## config.mk

```make
export PLATFORM = ihp-sg13g2
export DESIGN_NAME = ones_burst_tx
export DESIGN_NICKNAME = d
export VERILOG_FILES = /design/src/rtl/ones_burst_pkg.sv /design/src/rtl/ones_burst_cnt.sv /design/src/rtl/ones_burst_tx.sv
export SDC_FILE = /design/constraint.sdc
export NUM_CORES = 1
export LEC_CHECK = 0
export BUFFER_PORTS_ARGS = -buffer_cell sg13g2_buf_2
export CORE_AREA = 20 20 83 86
export CTS_CLUSTER_SIZE = 6
export DETAILED_ROUTE_END_ITERATION = 8
export DIE_AREA = 0 0 103 106
export SLEW_MARGIN = 30
export SYNTH_ARGS = -nofsm -noshare
export SYNTH_HDL_FRONTEND = slang
export SYNTH_SLANG_ARGS = --single-unit
```

## constraint.sdc

```tcl
create_clock -name clk -period 1.3 [get_ports clk]
set_input_delay 0.13 -clock clk [delete_from_list [all_inputs] [get_ports clk]]
set_output_delay 0.13 -clock clk [all_outputs]
set_load 0.02 [all_outputs]
```

## src/rtl/ones_burst_pkg.sv

```systemverilog
// Shared types and constants for the ones_burst_tx serial burst transmitter.
package ones_burst_pkg;

  // Transmitter phases. The 2-bit encoding is fixed so that other blocks can decode it.
  typedef enum logic [1:0] {
    IDLE = 2'b00,
    ONES = 2'b01,
    TERM = 2'b10,
    GAP  = 2'b11
  } state_e;

  // Width of the optional completed-frame counter.
  localparam int FRAME_CNT_W = 16;

endpackage

```

## src/rtl/ones_burst_cnt.sv

```systemverilog
// Loadable down-counter shared by the ONES and GAP phases of ones_burst_tx.
// It saturates at zero rather than wrapping, and flags when it holds exactly 1.
module ones_burst_cnt #(
  parameter int CNT_W = 4
) (
  input  logic             clk,
  input  logic             rst_n,
  input  logic             load_i,
  input  logic [CNT_W-1:0] load_val_i,
  input  logic             dec_i,
  output logic             last_o
);

  logic [CNT_W-1:0] cnt_q;

  // Load has priority over decrement; decrement stops at zero so the count never wraps.
  always_ff @(posedge clk or negedge rst_n) begin
    if (!rst_n) begin
      cnt_q <= '0;
    end else if (load_i) begin
      cnt_q <= load_val_i;
    end else if (dec_i && (cnt_q != '0)) begin
      cnt_q <= cnt_q - 1'b1;
    end
  end

  assign last_o = (cnt_q == CNT_W'(1));

endmodule

```

## src/rtl/ones_burst_tx.sv

```systemverilog
// Serial burst transmitter: sends len ones, a single zero terminator (done pulse),
// then GAP_LEN low guard cycles before accepting the next frame.
// Optional feature: define ONES_BURST_TX_COUNT_EN to add the 16-bit frame_cnt
// output, which counts every completed frame (including len=0 frames).
module ones_burst_tx
  import ones_burst_pkg::*;
#(
  parameter int CNT_W   = 4,
  parameter int GAP_LEN = 1
) (
  input  logic             clk,
  input  logic             reset,
  input  logic             start,
  input  logic [CNT_W-1:0] len,
  output logic             ready,
  output logic             x_out,
  output logic             done
`ifdef ONES_BURST_TX_COUNT_EN
  ,
  output logic [FRAME_CNT_W-1:0] frame_cnt
`endif
);

  state_e           state_q;
  logic             x_out_q;
  logic             ready_q;
  logic             done_q;

  logic             cnt_load_d;
  logic [CNT_W-1:0] cnt_load_val_d;
  logic             cnt_dec_d;
  logic             cnt_last;

  // Counter control: capture len on a non-empty frame, reload with the gap length
  // in TERM, and count down through the ONES and GAP phases.
  always_comb begin
    cnt_load_d     = 1'b0;
    cnt_load_val_d = len;
    cnt_dec_d      = 1'b0;
    case (state_q)
      IDLE: cnt_load_d = start && (len != '0);
      ONES: cnt_dec_d  = 1'b1;
      TERM: begin
        cnt_load_d     = 1'b1;
        cnt_load_val_d = CNT_W'(GAP_LEN);
      end
      GAP:  cnt_dec_d  = 1'b1;
      default: begin
        cnt_load_d = 1'b0;
        cnt_dec_d  = 1'b0;
      end
    endcase
  end

  ones_burst_cnt #(
    .CNT_W(CNT_W)
  ) u_cnt (
    .clk       (clk),
    .rst_n     (reset),
    .load_i    (cnt_load_d),
    .load_val_i(cnt_load_val_d),
    .dec_i     (cnt_dec_d),
    .last_o    (cnt_last)
  );

  // Frame sequencer with registered outputs: each output is set to the value of the
  // state being entered, so the line changes cleanly on the clock edge.
  always_ff @(posedge clk or negedge reset) begin
    if (!reset) begin
      state_q <= IDLE;
      x_out_q <= 1'b0;
      ready_q <= 1'b1;
      done_q  <= 1'b0;
    end else begin
      done_q <= 1'b0;
      case (state_q)
        IDLE: begin
          if (start) begin
            ready_q <= 1'b0;
            if (len != '0) begin
              state_q <= ONES;
              x_out_q <= 1'b1;
            end else begin
              // Terminator-only frame: line stays low, done still pulses.
              state_q <= TERM;
              done_q  <= 1'b1;
            end
          end
        end
        ONES: begin
          if (cnt_last) begin
            state_q <= TERM;
            x_out_q <= 1'b0;
            done_q  <= 1'b1;
          end
        end
        TERM: begin
          state_q <= GAP;
        end
        GAP: begin
          if (cnt_last) begin
            state_q <= IDLE;
            ready_q <= 1'b1;
          end
        end
        default: begin
          state_q <= IDLE;
          x_out_q <= 1'b0;
          ready_q <= 1'b1;
        end
      endcase
    end
  end

  assign ready = ready_q;
  assign x_out = x_out_q;
  assign done  = done_q;

`ifdef ONES_BURST_TX_COUNT_EN
  logic [FRAME_CNT_W-1:0] frame_cnt_q;

  // Completed-frame count, bumped on the edge that leaves TERM; wraps naturally.
  always_ff @(posedge clk or negedge reset) begin
    if (!reset) begin
      frame_cnt_q <= '0;
    end else if (state_q == TERM) begin
      frame_cnt_q <= frame_cnt_q + 1'b1;
    end
  end

  assign frame_cnt = frame_cnt_q;
`endif

endmodule
```

==> results.ini, run 1 <==
[pwr]
power_frac_comb_pct = 30.3
ir_worst_vdd_uv = 4170
p_seq_share_pct = 59.2
p_int_mw = 0.731
p_leak_nw = 176
power_per_cell_area_mw_per_mm2 = 1050
pwr-share-clk_pct = 10.5
switching_share_pct = 28.4
power.switching_mw = 0.290

[synth]
synth_top_area_cell = dfrbpq_1
synth_area_um2 = 847
yosys_warnings = 1
syn_area_per_cell_um2 = 16.0
synth.area.top_cells = dfrbpq_1 52%, o21ai_1 6.4%, a21oi_1 5.4%, nand2_1 3.4%, nor2_1 3.4%
synth_seq_cells = 9
syn-num-nets = 60
synth.distinct_cells = 20
netlist_instances = 53
seq_area_frac_synth_pct = 52.0
synth_top_area_share_pct = 52.0

[critical_path]
reg2reg_setup_slack_ps = 370
start_kind = register
crit_arrival_ps = 980
required_ps = 1340
crit_type = register to register
cp-end-kind = register
critPathMaxFanout = 6

[drt]
dr_wl_metal4_um = 4
drt-total-wl_um = 1510
vias_per_cell = 5.61
drt_iter0_drc = 11
vias = 376
first_pass_iters = 3
drcViolationCount = 0
wl_metal2_um = 844
final_antenna_net_count = 0
dr_wl_metal3_um = 665
wl_per_cell_um = 22.6

[cts]
htreeDepth = 1
holdBufCountCts = 0
post-cts-setup-buffer-count = 0
cts_buffers = 3
cts_buffer_depth = 2
cts_resized = 0
cts.sinks = 9
clockRootBuffer = buf_2
clk_latency_ps = 160
cts.clk_slew.worst_paths_ps = 60
cts_tree = built

[placed_design]
io_buffers = 9
dp_hpwl_um = 1180
numPlacedInstances = 63
gp_congestion = 0.485
place_worst_setup_slack_ps = 382
postPlaceCellArea_um2 = 936

[finish]
final_area_um2 = 969
fin_cells = 67
nNetsFinal = 75
drive_gt1_share_pct = 19.4
final_cell_mix = 12 x buf_2, 9 x dfrbpq_1, 6 x inv_1, 6 x o21ai_1, 5 x a21oi_1
areaGrowthSynthToFinish_pct = 14.3
fin_util_pct = 25.7
antennaDiodeCount = 0
nFillCells = 273
final_common_cell = buf_2

[floorplan]
initial_utilization_pct = 22.5
ioPinCount = 10
fp.coreArea_mm2 = 0.00377
tap_cells = 0
dieArea_mm2 = 0.0109
die_x_um = 103
die_h_um = 106
rows = 16

[sta]
drv_fanout = 0
setup_ws_ps = 367
tightestPinTransition_ps = 239
fin_crit_sh_pct = 71.8
fmax_mhz = 1070
fin_crit_ps = 933
rsz0062_at_grt = false
setup_viol = 0
finalHoldViolCount = 0
finalSetupTns_ps = 0
slew_headroom_pct = 90.5
maxSlewViolCount = 0
clock-skew-final_ps = 1.83

[worst_hold_path]
worstHoldPathType = input port to asynchronous set/reset pin

[run_status]
status = completed

[grt]
grt_pass1_vias = 410
track_usage_pct = 2.27
antenna_found_initial = 0
grt_start_max_net_pins = 9
gr-total-overflow = 0
grt_pass1_wl_um = 2560

[run]
drv_cap = 0

[through the flow]
stage,total power [mW],hold slack (ps)
2_1_floorplan,0.819,226
3_3_place_gp,0.917,293
3_5_place_dp,0.920,282
4_1_cts,1.03,130
5_1_grt,1.11,121
6_report,1.02,135
[cell usage after synthesis]
master,number
nand3_1,1
dfrbpq_1,9
o21ai_1,6
inv_1,5
or4_2,1
a221oi_1,1
or2_1,3
mux2_1,1
nand2b_1,2
and3_1,1
nor3_1,2
nand2_1,4
nor4_1,1
nor2_1,4
a21oi_1,5
a22oi_1,1
and2_1,2
nor2b_1,1
or3_1,2
a21o_1,1
[path summary, 6_finish.rpt]
check                                from             end  cells past startpoint
setup / recovery           u_cnt.cnt_q[1]      state_q[1]                      4
hold / removal                      reset           x_out                      1
setup reg to reg           u_cnt.cnt_q[1]      state_q[1]                      4
hold reg to reg                     x_out           x_out                      2
max in group asynchronous           reset  u_cnt.cnt_q[3]                      2
min in group clk                   len[2]  u_cnt.cnt_q[2]                      3
[routing by layer]
layer	part of all wire, %	GRT usage, %	vias up
Metal2	56	5.89	154
Metal5	0	0	-
Metal4	0.26	0	0
Metal3	44	3.55	2
Metal1	-	-	220
[registers in the layout, summed over array words and instances, names as in the netlist]
| name | flops |
|---|---|
| state_q | 2 |
| ready | 1 |
| done | 1 |
| u_cnt.cnt_q | 4 |
| x_out | 1 |
[critical path: stages, from the launching register on]
cell      delay (ps)
dfrbpq_1         230
nor3_1           240
nand3_1          160
o21ai_1           80
mux2_1           120
[kinds of logic after synthesis]
| group | Yosys count | share of synthesized area [%] |
|---|---|---|
| muxes | 1 | 2.14 |
| DFF | 9 | 52.0 |
| and+or+nand+nor | 24 | 26.3 |
| AOI/OAI and AO/OA | 14 | 16.3 |
| buffers and inverters | 5 | 3.21 |
[power groups by stage]
stage          registers, mW  logic [mW]  clock network (mW)
6_report               0.604       0.309               0.108
5_1_grt                0.620       0.360               0.126
4_1_cts                0.605       0.315               0.111
3_5_place_dp           0.613       0.307                   0
3_3_place_gp           0.607       0.309                   0
2_1_floorplan          0.608       0.211                   0
[area by class of cell]
cell class	instances	area (um2)	area share, %
inverter	5	27.2	2.81
sequential	9	441	45.5
multi-input combinational	39	379	39.1
clock buffer	3	27.2	2.81
timing repair buffer	10	88.9	9.18
clock inverter	1	5.44	0.562
No activity file was read; power rests on OpenSTA's default activity.
==> run 2: changes to the inputs <==
==> constraint.sdc (replaced) <==
create_clock -name clk -period 0.9 [get_ports clk]
set_input_delay 0.09 -clock clk [delete_from_list [all_inputs] [get_ports clk]]
set_output_delay 0.09 -clock clk [all_outputs]
set_load 0.02 [all_outputs]
==> run 2 against run 1 <==
Effect of this change: global-route usage decreased by 0.20 points; clock-buffer cell count unchanged; non-clock buffer count grew 5; clock skew is 2.7 ps higher; utilization increased by 1.3 points; sequential cell count stayed put; register-to-register slack lost 280 ps; critical path type unchanged; critical endpoint is now u_cnt.cnt_q[1]; highest routed layer unchanged.
==> results.ini, run 2 (synthesis results as in run 1) <==
[run_status]
status = completed

[critical_path]
max_stage_delay_ps = 210  ; -30 ps
crit_slowest_cell = dfrbpq_1
crit_type = register to register
cp-end-kind = register
start_kind = register
crit_arrival_ps = 850  ; -130 ps
required_ps = 940  ; -400 ps
path_cells = nand2b_2 > or3_1 > a22oi_1 > or2_1
reg2reg_setup_slack_ps = 90  ; -280 ps
critPathMaxFanout = 5  ; -1

[finish]
areaGrowthSynthToFinish_pct = 20.1
largest_register_ffs = 4  ; unchanged
top_register = u_cnt.cnt_q
multiInputGateArea_um2 = 392  ; +3.3%
nNetsFinal = 80  ; +6.7%
final_common_cell = buf_2
drive_gt1_share_pct = 20.8  ; +1.4 points
final_cell_mix = 12 x buf_2, 9 x dfrbpq_1, 6 x inv_1, 6 x o21ai_1, 6 x buf_1
fin_util_pct = 27.0  ; +1.3 points
nFillCells = 276  ; +1.1%
antennaDiodeCount = 0  ; unchanged
largestRegisters = u_cnt.cnt_q: 4 flops, state_q: 2 flops
register_area_um2 = 441  ; unchanged

[run]
drv_cap = 0  ; unchanged

[floorplan]
tap_cells = 0  ; unchanged
fp.coreArea_mm2 = 0.00377  ; unchanged
rows = 16  ; unchanged
initial_utilization_pct = 22.5  ; unchanged
die_h_um = 106  ; unchanged
ioPinCount = 10  ; unchanged
die_x_um = 103  ; unchanged
dieArea_mm2 = 0.0109  ; unchanged

[pwr]
p_int_mw = 1.09  ; +50%
power_frac_comb_pct = 33.7  ; +3.4 points
pwr-share-clk_pct = 9.7  ; -0.8 points
p_seq_share_pct = 56.6  ; -2.6 points
power.switching_mw = 0.423  ; +46%
ir_worst_vdd_uv = 4180  ; +0.18%
switching_share_pct = 27.9  ; -0.49 points
p_leak_nw = 172  ; -2.0%
power_per_cell_area_mw_per_mm2 = 1490  ; +41%

[placed_design]
io_buffers = 9  ; unchanged
dp_hpwl_um = 1200  ; +2.2%
gp_congestion = 0.485  ; -0.12%

[sta]
fin_crit_sh_pct = 90.0  ; +18 points
maxSlewViolCount = 0  ; unchanged
setup_viol = 0  ; unchanged
rsz0062_at_grt = false
drv_fanout = 0  ; unchanged
finalHoldViolCount = 0  ; unchanged
finalSetupTns_ps = 0  ; unchanged
fmax_mhz = 1230  ; +15%
slew_headroom_pct = 91.4  ; +0.87 points
tightestPinTransition_ps = 217  ; -21.9 ps
fin_crit_ps = 810  ; -123 ps
clock-skew-final_ps = 4.56  ; +2.73 ps

[cts]
cts.sinks = 9  ; unchanged
cts_buffers = 3  ; unchanged
clockRootBuffer = buf_2
cts_tree = built
clk_latency_ps = 150  ; about the same
htreeDepth = 1  ; unchanged
holdBufCountCts = 0  ; unchanged
cts.clk_slew.worst_paths_ps = 50  ; about the same
cts_buffer_depth = 2  ; unchanged

[drt]
drt_iter0_drc = 11  ; unchanged
first_pass_iters = 4  ; +1
vias = 407  ; +8.2%
wl_per_cell_um = 20.5  ; -9.4%
vias_per_cell = 5.65  ; +0.73%
drt-total-wl_um = 1470  ; -2.6%
final_antenna_net_count = 0  ; unchanged
drcViolationCount = 0  ; unchanged

[worst_hold_path]
worstHoldPathType = input port to asynchronous set/reset pin

[grt]
antenna_found_initial = 0  ; unchanged
track_usage_pct = 2.07  ; -0.20 points
grt_pass1_vias = 423  ; +3.2%
gr-total-overflow = 0  ; unchanged
grt_start_max_net_pins = 9  ; unchanged
grt_pass1_wl_um = 2360  ; -7.9%

[run 2: cell count changes in the layout (fill, tap and decap cells not counted), sizes merged]
cell | previous run | this run
buf | 13 | 18
[run 2: repair_timing]
| action | CTS | global route |
|---|---|---|
| gates resized for setup | 0 | 2 |
| setup buffers | 0 | 0 |
| setup endpoints to repair | 0 | 5 |
[run 2: per-stage QoR]
step                instance area (um2)  hold slack, ps  setup WS (ps)  std cells  total power [mW]
floorplan                           847             186            134         53              1.18
global placement                    973             256           54.0         68              1.36
detailed placement                  973             258           36.2         68              1.36
CTS                                1010            91.7           66.6         72              1.51
global route                       1020            82.0           12.3         72              1.62
finish                             1020            98.7           89.9         72              1.52
[run 2: per-layer routing]
| metal | global-route usage (%) | part of all wire (%) | wire length, um |
|---|---|---|---|
| Metal2 | 5.06 | 54 | 791 |
| Metal3 | 3.46 | 45 | 667 |
| Metal4 | 0 | 0.95 | 14 |
| Metal5 | 0 | 0 | 0 |
[run 2: layout make-up]
cell class | count | area share [%]
Clock buffer | 3 | 2.67
Sequential cell | 9 | 43.3
Clock inverter | 1 | 0.535
Timing Repair Buffer | 15 | 12.3
Inverter | 5 | 2.67
Multi-Input combinational cell | 39 | 38.5
[run 2: final timing paths]
path                                 from              to  depth (start not counted)
max                        u_cnt.cnt_q[0]  u_cnt.cnt_q[1]                          4
min                                 reset           x_out                          1
max reg2reg                u_cnt.cnt_q[0]  u_cnt.cnt_q[1]                          4
min reg2reg                         x_out           x_out                          2
max in group asynchronous           reset  u_cnt.cnt_q[3]                          2
min in group clk                   len[2]  u_cnt.cnt_q[2]                          3
[run 2: worst max-delay path, delay by kind of cell (launching register included)]
family / cells / cell delay [ps]
AOI/OAI and AO/OA: 1 / 80
DFF: 1 / 210
and+or+nand+nor: 3 / 410
[run 2: power groups by stage]
stage          clock (mW)  combinational, mW  sequential (mW)
2_1_floorplan           0              0.305            0.879
3_3_place_gp            0              0.497            0.862
3_5_place_dp            0              0.495            0.864
4_1_cts             0.155              0.505            0.853
5_1_grt             0.172              0.579            0.874
6_report            0.147              0.510            0.858
==> run 3: changes to the inputs <==
--- a/config.mk
+++ b/config.mk
@@ -5,6 +5,7 @@
 export SDC_FILE = /design/constraint.sdc
 export NUM_CORES = 1
 export LEC_CHECK = 0
+export ABC_AREA = 1
 export BUFFER_PORTS_ARGS = -buffer_cell sg13g2_buf_2
 export CORE_AREA = 20 20 83 86
 export CTS_CLUSTER_SIZE = 6
==> run 3 against run 2 <==
Effect of this change: die area unchanged; synthesized cell count up 28%; final cell count up 21%; highest routed layer unchanged; sequential cell count unchanged.
==> results.ini, run 3 <==
[floorplan]
die_x_um = 103  ; unchanged
ioPinCount = 10  ; unchanged
fp.coreArea_mm2 = 0.00377  ; unchanged
rows = 16  ; unchanged
dieArea_mm2 = 0.0109  ; unchanged
initial_utilization_pct = 24.4  ; +2.0 points
tap_cells = 0  ; unchanged
die_h_um = 106  ; unchanged

[synth]
seq_area_frac_synth_pct = 47.8  ; -4.2 points
netlist_instances = 68  ; +28%
yosys_warnings = 1  ; unchanged
syn_area_per_cell_um2 = 13.6  ; -15%
synthFlopType = dfrbpq_1
synthTopCellsByCount = 14 x nand2_1, 10 x nand3_1, 9 x dfrbpq_1, 8 x inv_1, 8 x nor2_1
yosysMostFrequentCell = nand2_1
synth.distinct_cells = 15  ; -25%
synth_top_area_cell = dfrbpq_1
synth_area_um2 = 922  ; +8.8%
syn-num-nets = 75  ; +25%
synth_seq_cells = 9  ; unchanged
synth_top_area_share_pct = 47.8  ; -4.2 points
synth.area.top_cells = dfrbpq_1 48%, nand2_1 11%, nand3_1 9.8%, nor2_1 6.3%, o21ai_1 5.9%

[cts]
clk_latency_ps = 160  ; about the same
cts_buffer_depth = 2  ; unchanged
cts.sinks = 9  ; unchanged
cts_buffers = 3  ; unchanged
clockRootBuffer = buf_2
htreeDepth = 1  ; unchanged
cts_tree = built
cts.clk_slew.worst_paths_ps = 60  ; about the same

[placed_design]
place_worst_setup_slack_ps = 64.6  ; +28.4 ps
dp_hpwl_um = 1290  ; +6.8%
gp_congestion = 0.503  ; +3.7%
io_buffers = 9  ; unchanged
postPlaceCellArea_mm2 = 0.00103  ; +6.2%
numPlacedInstances = 81  ; +19%

[finish]
fin_cells = 87  ; +21%
final_common_cell = nand2_1
areaGrowthSynthToFinish_pct = 17.3
top_register = u_cnt.cnt_q
nNetsFinal = 95  ; +19%
antennaDiodeCount = 0  ; unchanged
fin_util_pct = 28.7  ; +1.7 points
final_cell_mix = 14 x nand2_1, 12 x buf_2, 10 x nand3_1
final_area_mm2 = 0.00108  ; +6.2%
drive_gt1_share_pct = 21.8  ; +1.0 points
largestRegisters = u_cnt.cnt_q: 4 flops, state_q: 2 flops
largest_register_ffs = 4  ; unchanged

[sta]
setup_viol = 0  ; unchanged
fin_crit_sh_pct = 91.9  ; +1.9 points
setup_ws_ps = 72.9  ; -16.9 ps
fmax_mhz = 1210  ; -2.0%
tightestPinTransition_ps = 178  ; -38.4 ps
fin_crit_ps = 827  ; +16.9 ps
drv_fanout = 0  ; unchanged
clock-skew-final_ps = 4.38  ; -0.186 ps
finalHoldViolCount = 0  ; unchanged
maxSlewViolCount = 0  ; unchanged
slew_headroom_pct = 92.9  ; +1.5 points

[pwr]
p_leak_nw = 171  ; -0.77%
power_per_cell_area_mw_per_mm2 = 1470  ; -1.2%
ir_worst_vdd_uv = 7230  ; +73%

[grt]
grt_start_max_net_pins = 8  ; -1
antenna_found_initial = 0  ; unchanged
grt_pass1_vias = 512  ; +21%
grt_pass1_wl_um = 2600  ; +10%
track_usage_pct = 2.14  ; +0.067 points
gr-total-overflow = 0  ; unchanged

[drt]
vias_per_cell = 5.49  ; -2.8%
final_antenna_net_count = 0  ; unchanged
drt_iter0_drc = 35  ; +24
drt-total-wl_um = 1620  ; +9.9%
wl_metal2_um = 912  ; +15%
vias = 478  ; +17%
wl_per_cell_um = 18.6  ; -9.0%
first_pass_iters = 2  ; -2
dr_wl_metal4_um = 6  ; -57%
drcViolationCount = 0  ; unchanged
dr_wl_metal3_um = 701  ; +5.1%

[critical_path]
required_ps = 940  ; about the same
start_kind = register
critPathMaxFanout = 6  ; +1
crit_arrival_ps = 870  ; +20 ps
cp-end-kind = register
crit_type = register to register

[worst_hold_path]
worstHoldPathType = input port to register

[run_status]
status = completed

[run]
drv_cap = 0  ; unchanged

[run 3: changes by cell type in the layout (fill, tap and decap cells not counted), sizes merged, moves of 3 or more]
cell	previous run	this run
nand2	4	16
nand3	1	10
nor2	4	10
inv	6	11
a21oi	5	2
or2	3	0
[run 3: metrics by stage]
step | hold WS (ps) | TNS [ps] | power [mW]
4_1_cts | 130 | 0 | 1.58
5_1_grt | 131 | -25.8 | 1.71
3_3_place_gp | 284 | 0 | 1.42
2_1_floorplan | 187 | 0 | 1.26
6_report | 131 | 0 | 1.59
3_5_place_dp | 291 | 0 | 1.43
[run 3: worst paths after layout]
path | startpoint | to | slack, ps | depth (start not counted)
min in group asynchronous | reset | state_q[1] | 140 | 1
max | state_q[1] | x_out | 70 | 5
min | len[3] | u_cnt.cnt_q[3] | 130 | 3
min reg2reg | u_cnt.cnt_q[2] | u_cnt.cnt_q[2] | 300 | 2
max in group asynchronous | reset | u_cnt.cnt_q[3] | 550 | 2
max reg2reg | state_q[1] | x_out | 70 | 5
[run 3: per-layer routing]
layer | global-route usage, % | part of all wire [%]
Metal2 | 5.61 | 56
Metal4 | 0 | 0.37
Metal3 | 3.29 | 43
Metal5 | 0 | 0
[run 3: layout make-up]
class	instances	area (um2)
clock buffers	3	27.2
clock inverters	1	5.44
fillers	264	2690
inverters	10	61.7
multi-input cells	49	419
flip-flops and latches	9	443
repair buffers	15	125
[run 3: what timing repair did]
action	4_1_cts	5_1_grt
hold buffers	0	0
gates resized for setup	0	1
setup endpoints to repair	0	4
setup buffers	0	2
[run 3: cells by family (layout without fill, tap and decap cells)]
family | after synthesis | after routing | synth area share, %
buffers and inverters | 10 | 29 | 6.69
AO/OA/AOI/OAI | 9 | 9 | 9.25
flip-flops | 9 | 9 | 47.8
AND/OR/NAND/NOR | 40 | 40 | 36.2
[run 3: power by group]
group	switching, mW	internal [mW]
Clock	0.0849	0.0695
Combinational	0.366	0.216
Sequential	0.0693	0.786
Total	0.520	1.07
[run 3: worst max-delay path, cell delays in order (launching register included)]
cell      delay [ps]
dfrbpq_2         210
inv_1             40
nand3_1          160
buf_1            110
o21ai_1          110
a21oi_1           80
